==> config.mk <==
export PLATFORM = ihp-sg13g2
export DESIGN_NAME = arith_unit_scheduler
export DESIGN_NICKNAME = d
export VERILOG_FILES = /design/src/rtl/sync_arith_pkg.sv /design/src/rtl/arith_rr_pick.sv /design/src/rtl/arith_unit_scheduler.sv
export SDC_FILE = /design/constraint.sdc
export NUM_CORES = 1
export LEC_CHECK = 0
export ABC_AREA = 1
export BUFFER_PORTS_ARGS = -buffer_cell sg13g2_buf_2
export CORE_ASPECT_RATIO = 1.2
export CORE_MARGIN = 35
export CORE_UTILIZATION = 45
export DETAILED_ROUTE_END_ITERATION = 16
export GPL_TIMING_DRIVEN = 0
export HOLD_SLACK_MARGIN = 0.08
export MAX_ROUTING_LAYER = Metal4
export PLACE_DENSITY = 0.8
export SLEW_MARGIN = 20
export SYNTH_ARGS = -nofsm -noshare
export SYNTH_HDL_FRONTEND = slang
export SYNTH_HIERARCHICAL = 1
export SYNTH_SLANG_ARGS = --single-unit
==> constraint.sdc <==
create_clock -name i_clk -period 3.3 [get_ports i_clk]
set_input_delay 0.66 -clock i_clk [delete_from_list [all_inputs] [get_ports i_clk]]
set_output_delay 0.66 -clock i_clk [all_outputs]
set_load 0.005 [all_outputs]
==> src/rtl/sync_arith_pkg.sv <==
// rtl/sync_arith_pkg.sv - shared types and constants for the arithmetic scheduler and ALU
package sync_arith_pkg;

  // Scheduler phases: waiting for a request, waiting on the ALU, presenting a response
  typedef enum logic [1:0] {
    IDLE = 2'd0,
    EXEC = 2'd1,
    RESP = 2'd2
  } sched_state_t;

  localparam int STATUS_W = 4;
  localparam int OP_W     = 2;

  // Op codes understood by the shared ALU; the scheduler forwards them untouched
  localparam logic [OP_W-1:0] OP_ADD = 2'd0;
  localparam logic [OP_W-1:0] OP_SUB = 2'd1;
  localparam logic [OP_W-1:0] OP_AND = 2'd2;
  localparam logic [OP_W-1:0] OP_XOR = 2'd3;

  // Status bit positions: negative, zero, carry/borrow, signed overflow
  localparam int ST_N = 3;
  localparam int ST_Z = 2;
  localparam int ST_C = 1;
  localparam int ST_V = 0;

endpackage

==> src/rtl/arith_rr_pick.sv <==
// rtl/arith_rr_pick.sv - combinational round-robin picker over a request vector
module arith_rr_pick #(
  parameter int N_REQ = 4,
  parameter int IDX_W = $clog2(N_REQ)
) (
  input  logic [N_REQ-1:0] req_i,
  input  logic [IDX_W-1:0] last_grant_i,
  output logic [N_REQ-1:0] grant_o,
  output logic [IDX_W-1:0] idx_o,
  output logic             valid_o
);

  // Scan starting just past the previous winner, wrapping N_REQ-1 -> 0; first hit wins
  always_comb begin
    logic             found;
    logic [IDX_W-1:0] cand;
    grant_o = '0;
    idx_o   = '0;
    valid_o = 1'b0;
    found   = 1'b0;
    cand    = '0;
    for (int k = 1; k <= N_REQ; k++) begin
      cand = IDX_W'((int'(last_grant_i) + k) % N_REQ);
      if (!found && req_i[cand]) begin
        found          = 1'b1;
        grant_o[cand]  = 1'b1;
        idx_o          = cand;
      end
    end
    valid_o = found;
  end

endmodule

==> src/rtl/arith_unit_scheduler.sv <==
// rtl/arith_unit_scheduler.sv - round-robin scheduler sharing one external ALU among requesters
module arith_unit_scheduler
  import sync_arith_pkg::*;
#(
  parameter int BITS        = 32,
  parameter int N_REQ       = 4,
  parameter int ALU_LATENCY = 1
) (
  input  logic                        i_clk,
  input  logic                        i_reset,
  input  logic [N_REQ-1:0]            i_req_valid,
  output logic [N_REQ-1:0]            o_req_ready,
  input  logic [N_REQ-1:0][BITS-1:0]  i_req_arg_A,
  input  logic [N_REQ-1:0][BITS-1:0]  i_req_arg_B,
  input  logic [N_REQ-1:0][OP_W-1:0]  i_req_op,
  output logic [BITS-1:0]             o_alu_arg_A,
  output logic [BITS-1:0]             o_alu_arg_B,
  output logic [OP_W-1:0]             o_alu_op,
  input  logic [BITS-1:0]             i_alu_result,
  input  logic [STATUS_W-1:0]         i_alu_status,
  output logic [N_REQ-1:0]            o_rsp_valid,
  input  logic [N_REQ-1:0]            i_rsp_ready,
  output logic [BITS-1:0]             o_rsp_result,
  output logic [STATUS_W-1:0]         o_rsp_status,
  output logic                        o_busy
);

  localparam int IDX_W = $clog2(N_REQ);
  localparam int CNT_W = $clog2(ALU_LATENCY + 1);

  sched_state_t          state_q, state_d;
  logic [CNT_W-1:0]      cnt_q, cnt_d;
  logic [IDX_W-1:0]      grant_idx_q;
  logic [IDX_W-1:0]      last_grant_q;
  logic [BITS-1:0]       arg_a_q, arg_b_q;
  logic [OP_W-1:0]       op_q;
  logic [BITS-1:0]       rsp_result_q;
  logic [STATUS_W-1:0]   rsp_status_q;

  logic [N_REQ-1:0]      pick_grant;
  logic [IDX_W-1:0]      pick_idx;
  logic                  pick_valid;
  logic                  accept;
  logic                  capture;
  logic                  rsp_ack;

  arith_rr_pick #(
    .N_REQ (N_REQ),
    .IDX_W (IDX_W)
  ) u_pick (
    .req_i        (i_req_valid),
    .last_grant_i (last_grant_q),
    .grant_o      (pick_grant),
    .idx_o        (pick_idx),
    .valid_o      (pick_valid)
  );

  // A grant is only ever offered to a valid requester, so offering it in IDLE is acceptance
  assign accept  = (state_q == IDLE) && pick_valid;
  assign capture = (state_q == EXEC) && (cnt_q == '0);
  assign rsp_ack = i_rsp_ready[grant_idx_q];

  // FSM state register
  always_ff @(posedge i_clk or posedge i_reset) begin
    if (i_reset) begin
      state_q <= IDLE;
    end else begin
      state_q <= state_d;
    end
  end

  // FSM next state: accept -> wait out ALU latency -> hold response until its owner takes it
  always_comb begin
    state_d = state_q;
    case (state_q)
      IDLE:    if (accept)  state_d = EXEC;
      EXEC:    if (capture) state_d = RESP;
      RESP:    if (rsp_ack) state_d = IDLE;
      default: state_d = IDLE;
    endcase
  end

  // FSM outputs: grant offered only in IDLE, response bus zeroed unless presenting
  always_comb begin
    o_req_ready  = '0;
    o_rsp_valid  = '0;
    o_rsp_result = '0;
    o_rsp_status = '0;
    o_busy       = (state_q != IDLE);
    if (state_q == IDLE && !i_reset) begin
      o_req_ready = pick_grant;
    end
    if (state_q == RESP) begin
      o_rsp_valid[grant_idx_q] = 1'b1;
      o_rsp_result             = rsp_result_q;
      o_rsp_status             = rsp_status_q;
    end
  end

  // Latency countdown: loaded on acceptance, runs down to zero while executing
  always_comb begin
    cnt_d = cnt_q;
    if (accept) begin
      cnt_d = CNT_W'(ALU_LATENCY);
    end else if (state_q == EXEC && cnt_q != '0) begin
      cnt_d = cnt_q - 1'b1;
    end
  end

  // Latency counter register
  always_ff @(posedge i_clk or posedge i_reset) begin
    if (i_reset) begin
      cnt_q <= '0;
    end else begin
      cnt_q <= cnt_d;
    end
  end

  // Hold registers: snapshot the winner's operands so later requester changes cannot leak in
  always_ff @(posedge i_clk or posedge i_reset) begin
    if (i_reset) begin
      grant_idx_q  <= '0;
      last_grant_q <= IDX_W'(N_REQ - 1);
      arg_a_q      <= '0;
      arg_b_q      <= '0;
      op_q         <= '0;
    end else if (accept) begin
      grant_idx_q  <= pick_idx;
      last_grant_q <= pick_idx;
      arg_a_q      <= i_req_arg_A[pick_idx];
      arg_b_q      <= i_req_arg_B[pick_idx];
      op_q         <= i_req_op[pick_idx];
    end
  end

  // Response registers: take the ALU output once its latency has elapsed
  always_ff @(posedge i_clk or posedge i_reset) begin
    if (i_reset) begin
      rsp_result_q <= '0;
      rsp_status_q <= '0;
    end else if (capture) begin
      rsp_result_q <= i_alu_result;
      rsp_status_q <= i_alu_status;
    end
  end

  assign o_alu_arg_A = arg_a_q;
  assign o_alu_arg_B = arg_b_q;
  assign o_alu_op    = op_q;

endmodule

==> flow_metrics.tcl, run 1 <==
set metrics [dict create \
    ys_warn_count 4 \
    htree_levels 4 \
    reg2reg_to "o_alu_arg_A[29]" \
    clock_skew_ps 6.14 \
    cts_buffer_depth 2 \
    period_share 0.752 \
    port_buffers 420 \
    ctsResizeCount 0 \
    max_clock_freq_ghz 0.403 \
    syn_area_um2 14200 \
    synth_top_area_frac 0.376 \
    final_cell_mix "buf_2 (452), nand2_1 (328), nor2_1 (206), inv_1 (191)" \
    layout_commonest_cell "buf_2" \
    yosys-top-cells-area "dfrbpq_1 (38%), nand2_1 (17%), nor2_1 (11%)" \
    crit_chain "inv_1 > buf_16 > buf_1 > nor2_2 > nor2_2 > nand2_2 > nand2_2 > nor2b_2 > nand2_1 > a21oi_1 > buf_2 > buf_8 > buf_1 > buf_2 > buf_1 > mux2_1 > nand2_1 > nand2_1" \
    grt_pass1_wl_um 72200 \
    drive_gt1_frac 0.307 \
    fin_tns_setup_ps 0 \
    setup_viol 0 \
    finalHoldViolCount 0 \
    timing.rr.start "last_grant_q[0]" \
    core_um2 30600 \
    crit_buf_inv 8 \
    synth_nets 1479 \
    cts_made_buffers 17 \
    antenna_found_initial 0 \
    worst_setup_path_end_kind "register" \
    rrSetupSlack_ps 820 \
    vdd.ir_drop.worst_mv 9.74 \
    whs_ps 288 \
    path_class "reg -> reg" \
    fin_crit_ps 2480 \
    grt_overflow 0 \
    die-width_um 232 \
    hold_buffers 0 \
    grt.total_usage 0.151 \
    routedWlPerCell_um 30.9 \
    worstMarginPinSlew_ps 371 \
    worstHoldPathType "reg -> reg" \
    viasPerCell 5.14 \
    maxCapViolations 0 \
    cts.sinks 109 \
    drc 0 \
    synth.yosys.seq_area_share 0.376 \
    first_iter_violations 586 \
    worst-endpoint-required_ps 3480 \
    synth_top_area_cell "dfrbpq_1" \
    worstSetupPathDepth 18 \
    grt_max_degree 17 \
    start_util 0.464 \
    synth_cells 1169 \
    status "finished with violations" \
    timing.slew.headroom 0.852 \
    endpoint "o_alu_arg_A[29]" \
    num_vias 8654 \
    n_antenna_cell 0 \
    antenna_left 0 \
    rr_worst_depth 18 \
    num_tap_cells 0 \
    die_h_um 265 \
    violations "fanout limit" \
    drt-total-wl_um 52000 \
    cpPeakStageDelay_ps 310 \
    area_growth_syn_to_layout_pct 36.1 \
    rows 50 \
    slew_violations 0 \
    leakage_nw 829 \
    pin_count 421 \
    cts_tree "built" \
    routabilityCongestion 0.784 \
    post-cts-setup-buffers 0 \
    rsz0062_at_grt "no" \
    critPathMaxFanout 8 \
    powerDensity_nw_per_um2 478 \
    grt_pass1_vias 8763 \
    cp_slowest_cell "buf_1" \
    cts-root-buf "buf_8" \
    cp_top_family "buffers and inverters" \
    synth_cell_types 22 \
    drt_first_pass_iters 4 \
    avgSynthCellArea_um2 12.1 \
    crit_path_start_kind "register" \
    critPathArrivalTime_ps 2660 \
    drv_fanout 1 \
    nets 1994 \
    floorplan.die_area_um2 61400 \
    synth_seq_cells 109 \
    hpwl_um 45400 \
    clkLatencyLatePin_ps 300 \
    cts.reportedPaths.clkPinSlew_ps 30 \
    crit_start "last_grant_q[0]" \
]
[per-stage QoR]
stage	setup slack, ps	cells	util	power [mW]	cell area (um2)
after floorplan	821	1169	-	6.28	14200
after global placement	259	1589	0.589	7.68	18000
after detailed placement	597	1665	0.607	8.14	18600
after CTS	767	1685	0.632	9.27	19300
after global routing	536	1685	0.632	9.89	19300
final	819	1685	0.632	9.24	19300
[sequential cells by signal, summed over array words and instances (netlist names)]
| signal | cells |
|---|---|
| rsp_result_q | 32 |
| rsp_status_q | 4 |
| o_alu_arg_A | 32 |
| state_q | 2 |
| grant_idx_q | 2 |
| cnt_q | 1 |
| o_alu_arg_B | 32 |
| last_grant_q | 2 |
| o_alu_op | 2 |
[worst min-delay path by stage]
stage                     startpoint               end  slack (ps)  depth (start not counted)
floorplan            rsp_status_q[1]   rsp_status_q[1]         270                          2
global placement    rsp_result_q[27]  rsp_result_q[27]         280                          2
detailed placement   rsp_result_q[2]   rsp_result_q[2]         280                          2
CTS                  rsp_result_q[2]   rsp_result_q[2]         290                          2
global route         rsp_result_q[5]   rsp_result_q[5]         300                          2
finish               rsp_result_q[2]   rsp_result_q[2]         290                          2
[final cells by class]
type / count / area, um2
fill: 1691 / 11300
multi-input combinational: 806 / 6990
sequential: 109 / 5340
timing repair buffer: 496 / 4360
inverter: 193 / 1060
buffer: 61 / 798
clock buffer: 17 / 749
clock inverter: 3 / 16.3
[power breakdown]
group | internal, mW | switching [mW] | total, mW
combinational | 2.38 | 2.77 | 5.15
clock | 0.729 | 0.395 | 1.12
sequential | 2.77 | 0.193 | 2.96
[kinds of logic (layout without fill, tap and decap cells)]
kind of cell,Yosys count,in the layout,share of synthesized area
flip-flops,109,109,0.376
AO/OA/AOI/OAI,45,45,0.0289
buffers and inverters,254,770,0.131
AND/OR/NAND/NOR,694,694,0.378
multiplexers,67,67,0.0857
[synthesized netlist by cell type]
cell type,instances
buf_8,11
nand3_1,19
inv_1,189
a21oi_1,7
nand2b_1,1
a22oi_1,1
mux2_1,67
inv_4,1
buf_16,1
inv_2,3
buf_1,6
nand2_1,328
nand2_2,9
buf_2,32
o21ai_1,37
nor3_1,11
nor2b_2,1
buf_4,11
nor2_1,206
nor2_2,10
dfrbpq_1,109
nor2b_1,109
[worst register-to-register path, delay by kind of cell, from the launching register on]
family | cells | stage delay, ps
buf+inv | 8 | 1210
mux | 1 | 260
simple gates | 8 | 620
flops | 1 | 180
compound gates | 1 | 80
[per-layer routing]
layer | routed length [um] | part of all wire | track usage | up-vias
Metal1 | - | - | - | 4560
Metal2 | 26600 | 0.51 | 0.269 | 3873
Metal3 | 23100 | 0.44 | 0.172 | 221
Metal4 | 2370 | 0.046 | 0.00428 | 0
Metal5 | 0 | 0 | - | -
Power figures use the tool's default switching activity.
==> run 2, diff against run 1 <==
==> constraint.sdc (replaced) <==
create_clock -name i_clk -period 2.1 [get_ports i_clk]
set_input_delay 0.42 -clock i_clk [delete_from_list [all_inputs] [get_ports i_clk]]
set_output_delay 0.42 -clock i_clk [all_outputs]
set_load 0.005 [all_outputs]
==> run 2 against run 1 <==
Net effect:
- the run still ends with fanout limit unresolved
- die area unchanged
- core utilization up 0.72 points
- non-clock buffer count grew 7
- sequential cell count unchanged
- power grew 61%
- sequential share of layout area down 0.30 points
- first-iteration DRC count down 1.5%
==> flow_metrics.tcl, run 2 (synthesis results as in run 1) <==
set metrics [dict create \
    powerDensity_nw_per_um2 761 \
    clock_skew_ps 6.07 \
    hold_depth 2 \
    final_core_util 0.639 \
    whs_ps 289 \
    clkLatencyLatePin_ps 300 \
    area_growth_syn_to_layout_pct 37.7 \
    maxCapViolations 0 \
    routedWlPerCell_um 30.9 \
    seq_power_share 0.313 \
    dr_wl_metal4_um 2360 \
    metal3_wirelength_um 23100 \
    grt_overflow 0 \
    core_um2 30600 \
    cts_tree "built" \
    critPathArrivalTime_ps 1530 \
    worst-endpoint-required_ps 1680 \
    violations "fanout limit" \
    pin_count 421 \
    vdd.ir_drop.worst_mv 15.5 \
    routabilityCongestion 0.784 \
    max_clock_freq_ghz 0.512 \
    antenna_found_initial 0 \
    p_int_mw 9.53 \
    slew_violations 0 \
    cts_made_buffers 17 \
    nets 2001 \
    crit_start "last_grant_q[0]" \
    timing.rr.start "last_grant_q[0]" \
    grt_pass1_wl_um 72300 \
    crit_path_start_kind "register" \
    cts-root-buf "buf_8" \
    timing.slew.headroom 0.896 \
    worstHoldPathType "reg -> reg" \
    place_ws_ps -415 \
    final_cell_mix "buf_2 (467), nand2_1 (326), nor2_1 (206), inv_1 (190)" \
    combPwrFrac 0.568 \
    drive_gt1_frac 0.327 \
    hp-start "rsp_result_q[18]" \
    metal2_length_um 26900 \
    status "finished with violations" \
    grt_max_degree 17 \
    hpwl_um 45400 \
    drv_fanout 1 \
    setup_viol 0 \
    worst_setup_path_end_kind "output pin" \
    worstMarginPinSlew_ps 261 \
    die_h_um 265 \
    setup_slack_ps 145 \
    start_util 0.464 \
    period_share 0.931 \
    floorplan.die_area_um2 61400 \
    first_iter_violations 577 \
    leakage_nw 818 \
    cts.sinks 109 \
    rows 50 \
    cts_buffer_depth 2 \
    p_clk_frac 0.119 \
    critPathMaxFanout 8 \
    p_sw_frac 0.359 \
    htree_levels 4 \
    port_buffers 420 \
    die-width_um 232 \
    viasPerCell 5.15 \
    p_switching_mw 5.33 \
    grt_pass1_vias 8811 \
    finalHoldViolCount 0 \
    n_fill_cell 1683 \
    fin_crit_ps 1950 \
    antenna_left 0 \
    drt-total-wl_um 52300 \
    grt.total_usage 0.151 \
    num_vias 8710 \
    drt_first_pass_iters 5 \
    cts.reportedPaths.clkPinSlew_ps 30 \
    layout_commonest_cell "buf_2" \
    path_class "reg -> out" \
    n_antenna_cell 0 \
    drc 0 \
    rr_worst_depth 18 \
    num_tap_cells 0 \
]
## run 2: critical path: stages (launching register included)
cell and delay (ps):
dfrbpq_2 190, inv_4 40, buf_16 70, buf_4 110, nor2_2 50, nor2_2 90, nand2_2 60, nand2_2 70
buf_1 90, buf_1 70, nand2_1 50, nand2_1 30, nand2_1 60, nand3_1 50, nor2b_1 100, buf_2 100
## run 2: what timing repair did
action	4_1_cts	5_1_grt
endpoints found under the setup margin	74	68
setup buffers	4	3
resized for setup	33	19
hold buffers	0	0
pin swaps	2	2
## run 2: per-layer routing
layer   track usage  share of wire  up-vias
Metal1            -              -     4569
Metal2        0.269           0.51     3905
Metal3        0.173           0.44      236
Metal4      0.00498          0.045        0
Metal5            -              0        -
## run 2: per-stage QoR
stage / area (um2) / instances / setup TNS [ps] / power [mW]
finish: 19500 / 1692 / 0 / 14.9
global route: 19500 / 1692 / -0.172 / 15.9
CTS: 19500 / 1689 / 0 / 14.8
detailed placement: 18600 / 1665 / -19270 / 12.8
global placement: 18000 / 1589 / -1940 / 12.1
floorplan: 14200 / 1169 / 0 / 9.88
## run 2: final timing paths
path,endpoint,slack [ps]
worst max-delay path,o_req_ready[0],150
worst min-delay path,rsp_result_q[18],290
worst max register to register,o_alu_arg_A[14],160
worst min register to register,rsp_result_q[18],290
max in group asynchronous,o_alu_arg_B[13],980
min in group asynchronous,rsp_status_q[3],680
## run 2: power groups by stage
stage	registers (mW)	logic [mW]	clock network [mW]
finish	4.65	8.44	1.77
global placement	4.64	7.43	0
global route	4.72	9.31	1.86
detailed placement	4.66	8.13	0
CTS	4.65	8.36	1.79
floorplan	4.62	5.26	0
## run 2: layout make-up
cell class                      instances  area, um2  area share
Buffer                                 61        809      0.0414
Clock buffer                           17        749      0.0383
Clock inverter                          3       16.3    0.000836
Inverter                              193       1070      0.0547
Multi-Input combinational cell        806       7000       0.358
Sequential cell                       109       5340       0.273
Timing Repair Buffer                  503       4550       0.233
==> run 3, diff against run 2 <==
--- a/config.mk
+++ b/config.mk
@@ -9,12 +9,12 @@
 export BUFFER_PORTS_ARGS = -buffer_cell sg13g2_buf_2
 export CORE_ASPECT_RATIO = 1.2
 export CORE_MARGIN = 35
-export CORE_UTILIZATION = 45
+export CORE_UTILIZATION = 39
 export DETAILED_ROUTE_END_ITERATION = 16
 export GPL_TIMING_DRIVEN = 0
 export HOLD_SLACK_MARGIN = 0.08
 export MAX_ROUTING_LAYER = Metal4
-export PLACE_DENSITY = 0.8
+export PLACE_DENSITY = 0.7
 export SLEW_MARGIN = 20
 export SYNTH_ARGS = -nofsm -noshare
 export SYNTH_HDL_FRONTEND = slang
==> run 3 against run 2 <==
Net effect:
- the flow still finishes with violations (fanout limit)
- via count is essentially flat
- non-clock buffer count grew 1
- core utilization shrank 8.7 points
- wire length decreased by 0.37%
- maximum frequency down 0.82%
- count of clock-buffer cells in the layout is the same
==> flow_metrics.tcl, run 3 (synthesis results as in run 1) <==
set metrics [dict create \
    grt_overflow 0 \
    dp.cells 1665 \
    timing.rr.start "last_grant_q[0]" \
    n_antenna_cell 0 \
    cts_made_buffers 17 \
    grt.total_usage 0.136 \
    drt_first_pass_iters 5 \
    hp-start "rsp_result_q[6]" \
    nets 2002 \
    multiInputGateArea_um2 7000 \
    seqCellArea_um2 5340 \
    slew_violations 0 \
    hold_buffers 0 \
    worstMarginPinSlew_ps 256 \
    path_class "reg -> out" \
    drive_gt1_frac 0.327 \
    num_tap_cells 0 \
    layout_commonest_cell "buf_2" \
    maxCapViolations 0 \
    routabilityCongestion 0.790 \
    clkLatencyLatePin_ps 300 \
    fin_cells 1693 \
    viasPerCell 5.15 \
    area_growth_syn_to_layout_pct 38.0 \
    worst-endpoint-required_ps 1680 \
    violations "fanout limit" \
    die-width_um 244 \
    place_ws_ps -455 \
    grt_max_degree 17 \
    rr_worst_depth 18 \
    start_util 0.400 \
    critPathMaxFanout 8 \
    min_to "rsp_result_q[6]" \
    cts-root-buf "buf_8" \
    n_fill_cell 2114 \
    num_vias 8714 \
    first_iter_violations 427 \
    drc 0 \
    routedWlPerCell_um 30.8 \
    rows 54 \
    dr_wl_metal4_um 1730 \
    worstHoldPathType "reg -> reg" \
    cts_buffer_depth 2 \
    cts_tree "built" \
    port_buffers 420 \
    finalHoldViolCount 0 \
    max_clock_freq_ghz 0.507 \
    cts.reportedPaths.clkPinSlew_ps 30 \
    antenna_found_initial 0 \
    pin_count 421 \
    crit_path_start_kind "register" \
    metal2_length_um 26300 \
    worst_setup_path_end_kind "output pin" \
    rrSetupSlack_ps 160 \
    drt-total-wl_um 52200 \
    final_cell_mix "buf_2 (464), nand2_1 (326), nor2_1 (205), inv_1 (189)" \
    hold_depth 2 \
    grt_pass1_vias 8696 \
    hpwl_um 45100 \
    floorplan.die_area_um2 68100 \
    period_share 0.938 \
    clock_skew_ps 6.57 \
    cts.sinks 109 \
    timing.slew.headroom 0.898 \
    setup_slack_ps 129 \
    core_um2 35500 \
    drv_fanout 1 \
    die_h_um 279 \
    status "finished with violations" \
    fin_tns_setup_ps 0 \
    critPathArrivalTime_ps 1550 \
    top_layer "Metal4" \
    setup_viol 0 \
    antenna_left 0 \
    fin_crit_ps 1970 \
    htree_levels 4 \
    grt_pass1_wl_um 71000 \
    metal3_wirelength_um 24100 \
    reg2reg_to "o_alu_arg_A[28]" \
]
-- run 3: changes by cell type in the layout (fill, tap and decap cells not counted), sizes merged --
cell  change
buf       +1
-- run 3: per-layer routing --
| layer | vias up | GRT usage |
|---|---|---|
| Metal2 | 3948 | 0.233 |
| Metal3 | 191 | 0.164 |
| Metal4 | 0 | 0.00336 |
| Metal5 | - | - |
| Metal1 | 4575 | - |
-- run 3: cell type report --
class | instances | area share
Clock inverter | 3 | 0.000834
Inverter | 193 | 0.0545
Sequential cell | 109 | 0.273
Buffer | 61 | 0.0421
Clock buffer | 17 | 0.0383
Timing Repair Buffer | 504 | 0.234
Multi-Input combinational cell | 806 | 0.357
-- run 3: what timing repair did --
item,CTS,global route
gates resized for setup,34,22
pin swaps,2,1
endpoints found under the setup margin,72,70
setup buffers,3,3
-- run 3: worst max path at each step --
stage	startpoint	to	cells past startpoint
CTS	last_grant_q[0]	o_alu_arg_B[2]	18
global placement	i_reset	o_req_ready[3]	5
finish	last_grant_q[0]	o_req_ready[2]	13
floorplan	i_reset	o_req_ready[0]	3
global route	last_grant_q[0]	o_req_ready[2]	13
detailed placement	last_grant_q[0]	o_alu_arg_A[28]	18
-- run 3: metrics by stage --
stage           util  instance area (um2)  hold slack, ps
3_5_place_dp   0.523                18600             280
3_3_place_gp   0.508                18000             276
4_1_cts        0.548                19400             249
5_1_grt        0.552                19600             253
2_1_floorplan      -                14200             265
6_report       0.552                19600             288
-- run 3: worst max-delay path, cell delays in order (launching register included) --
cell      delay, ps
dfrbpq_1        190
inv_2            70
buf_16           80
buf_4           100
nor2_2           70
nor2_2           50
nand2_2          40
nand2_2          90
nor2b_2         110
buf_2           120
nand3_1          80
nand3_1          60
nor2b_1         100
buf_2           100
Power of run 3 is left out: the tool's default activity adds up to more than one toggle a clock period on the data nets, which glitch-free logic cannot reach.
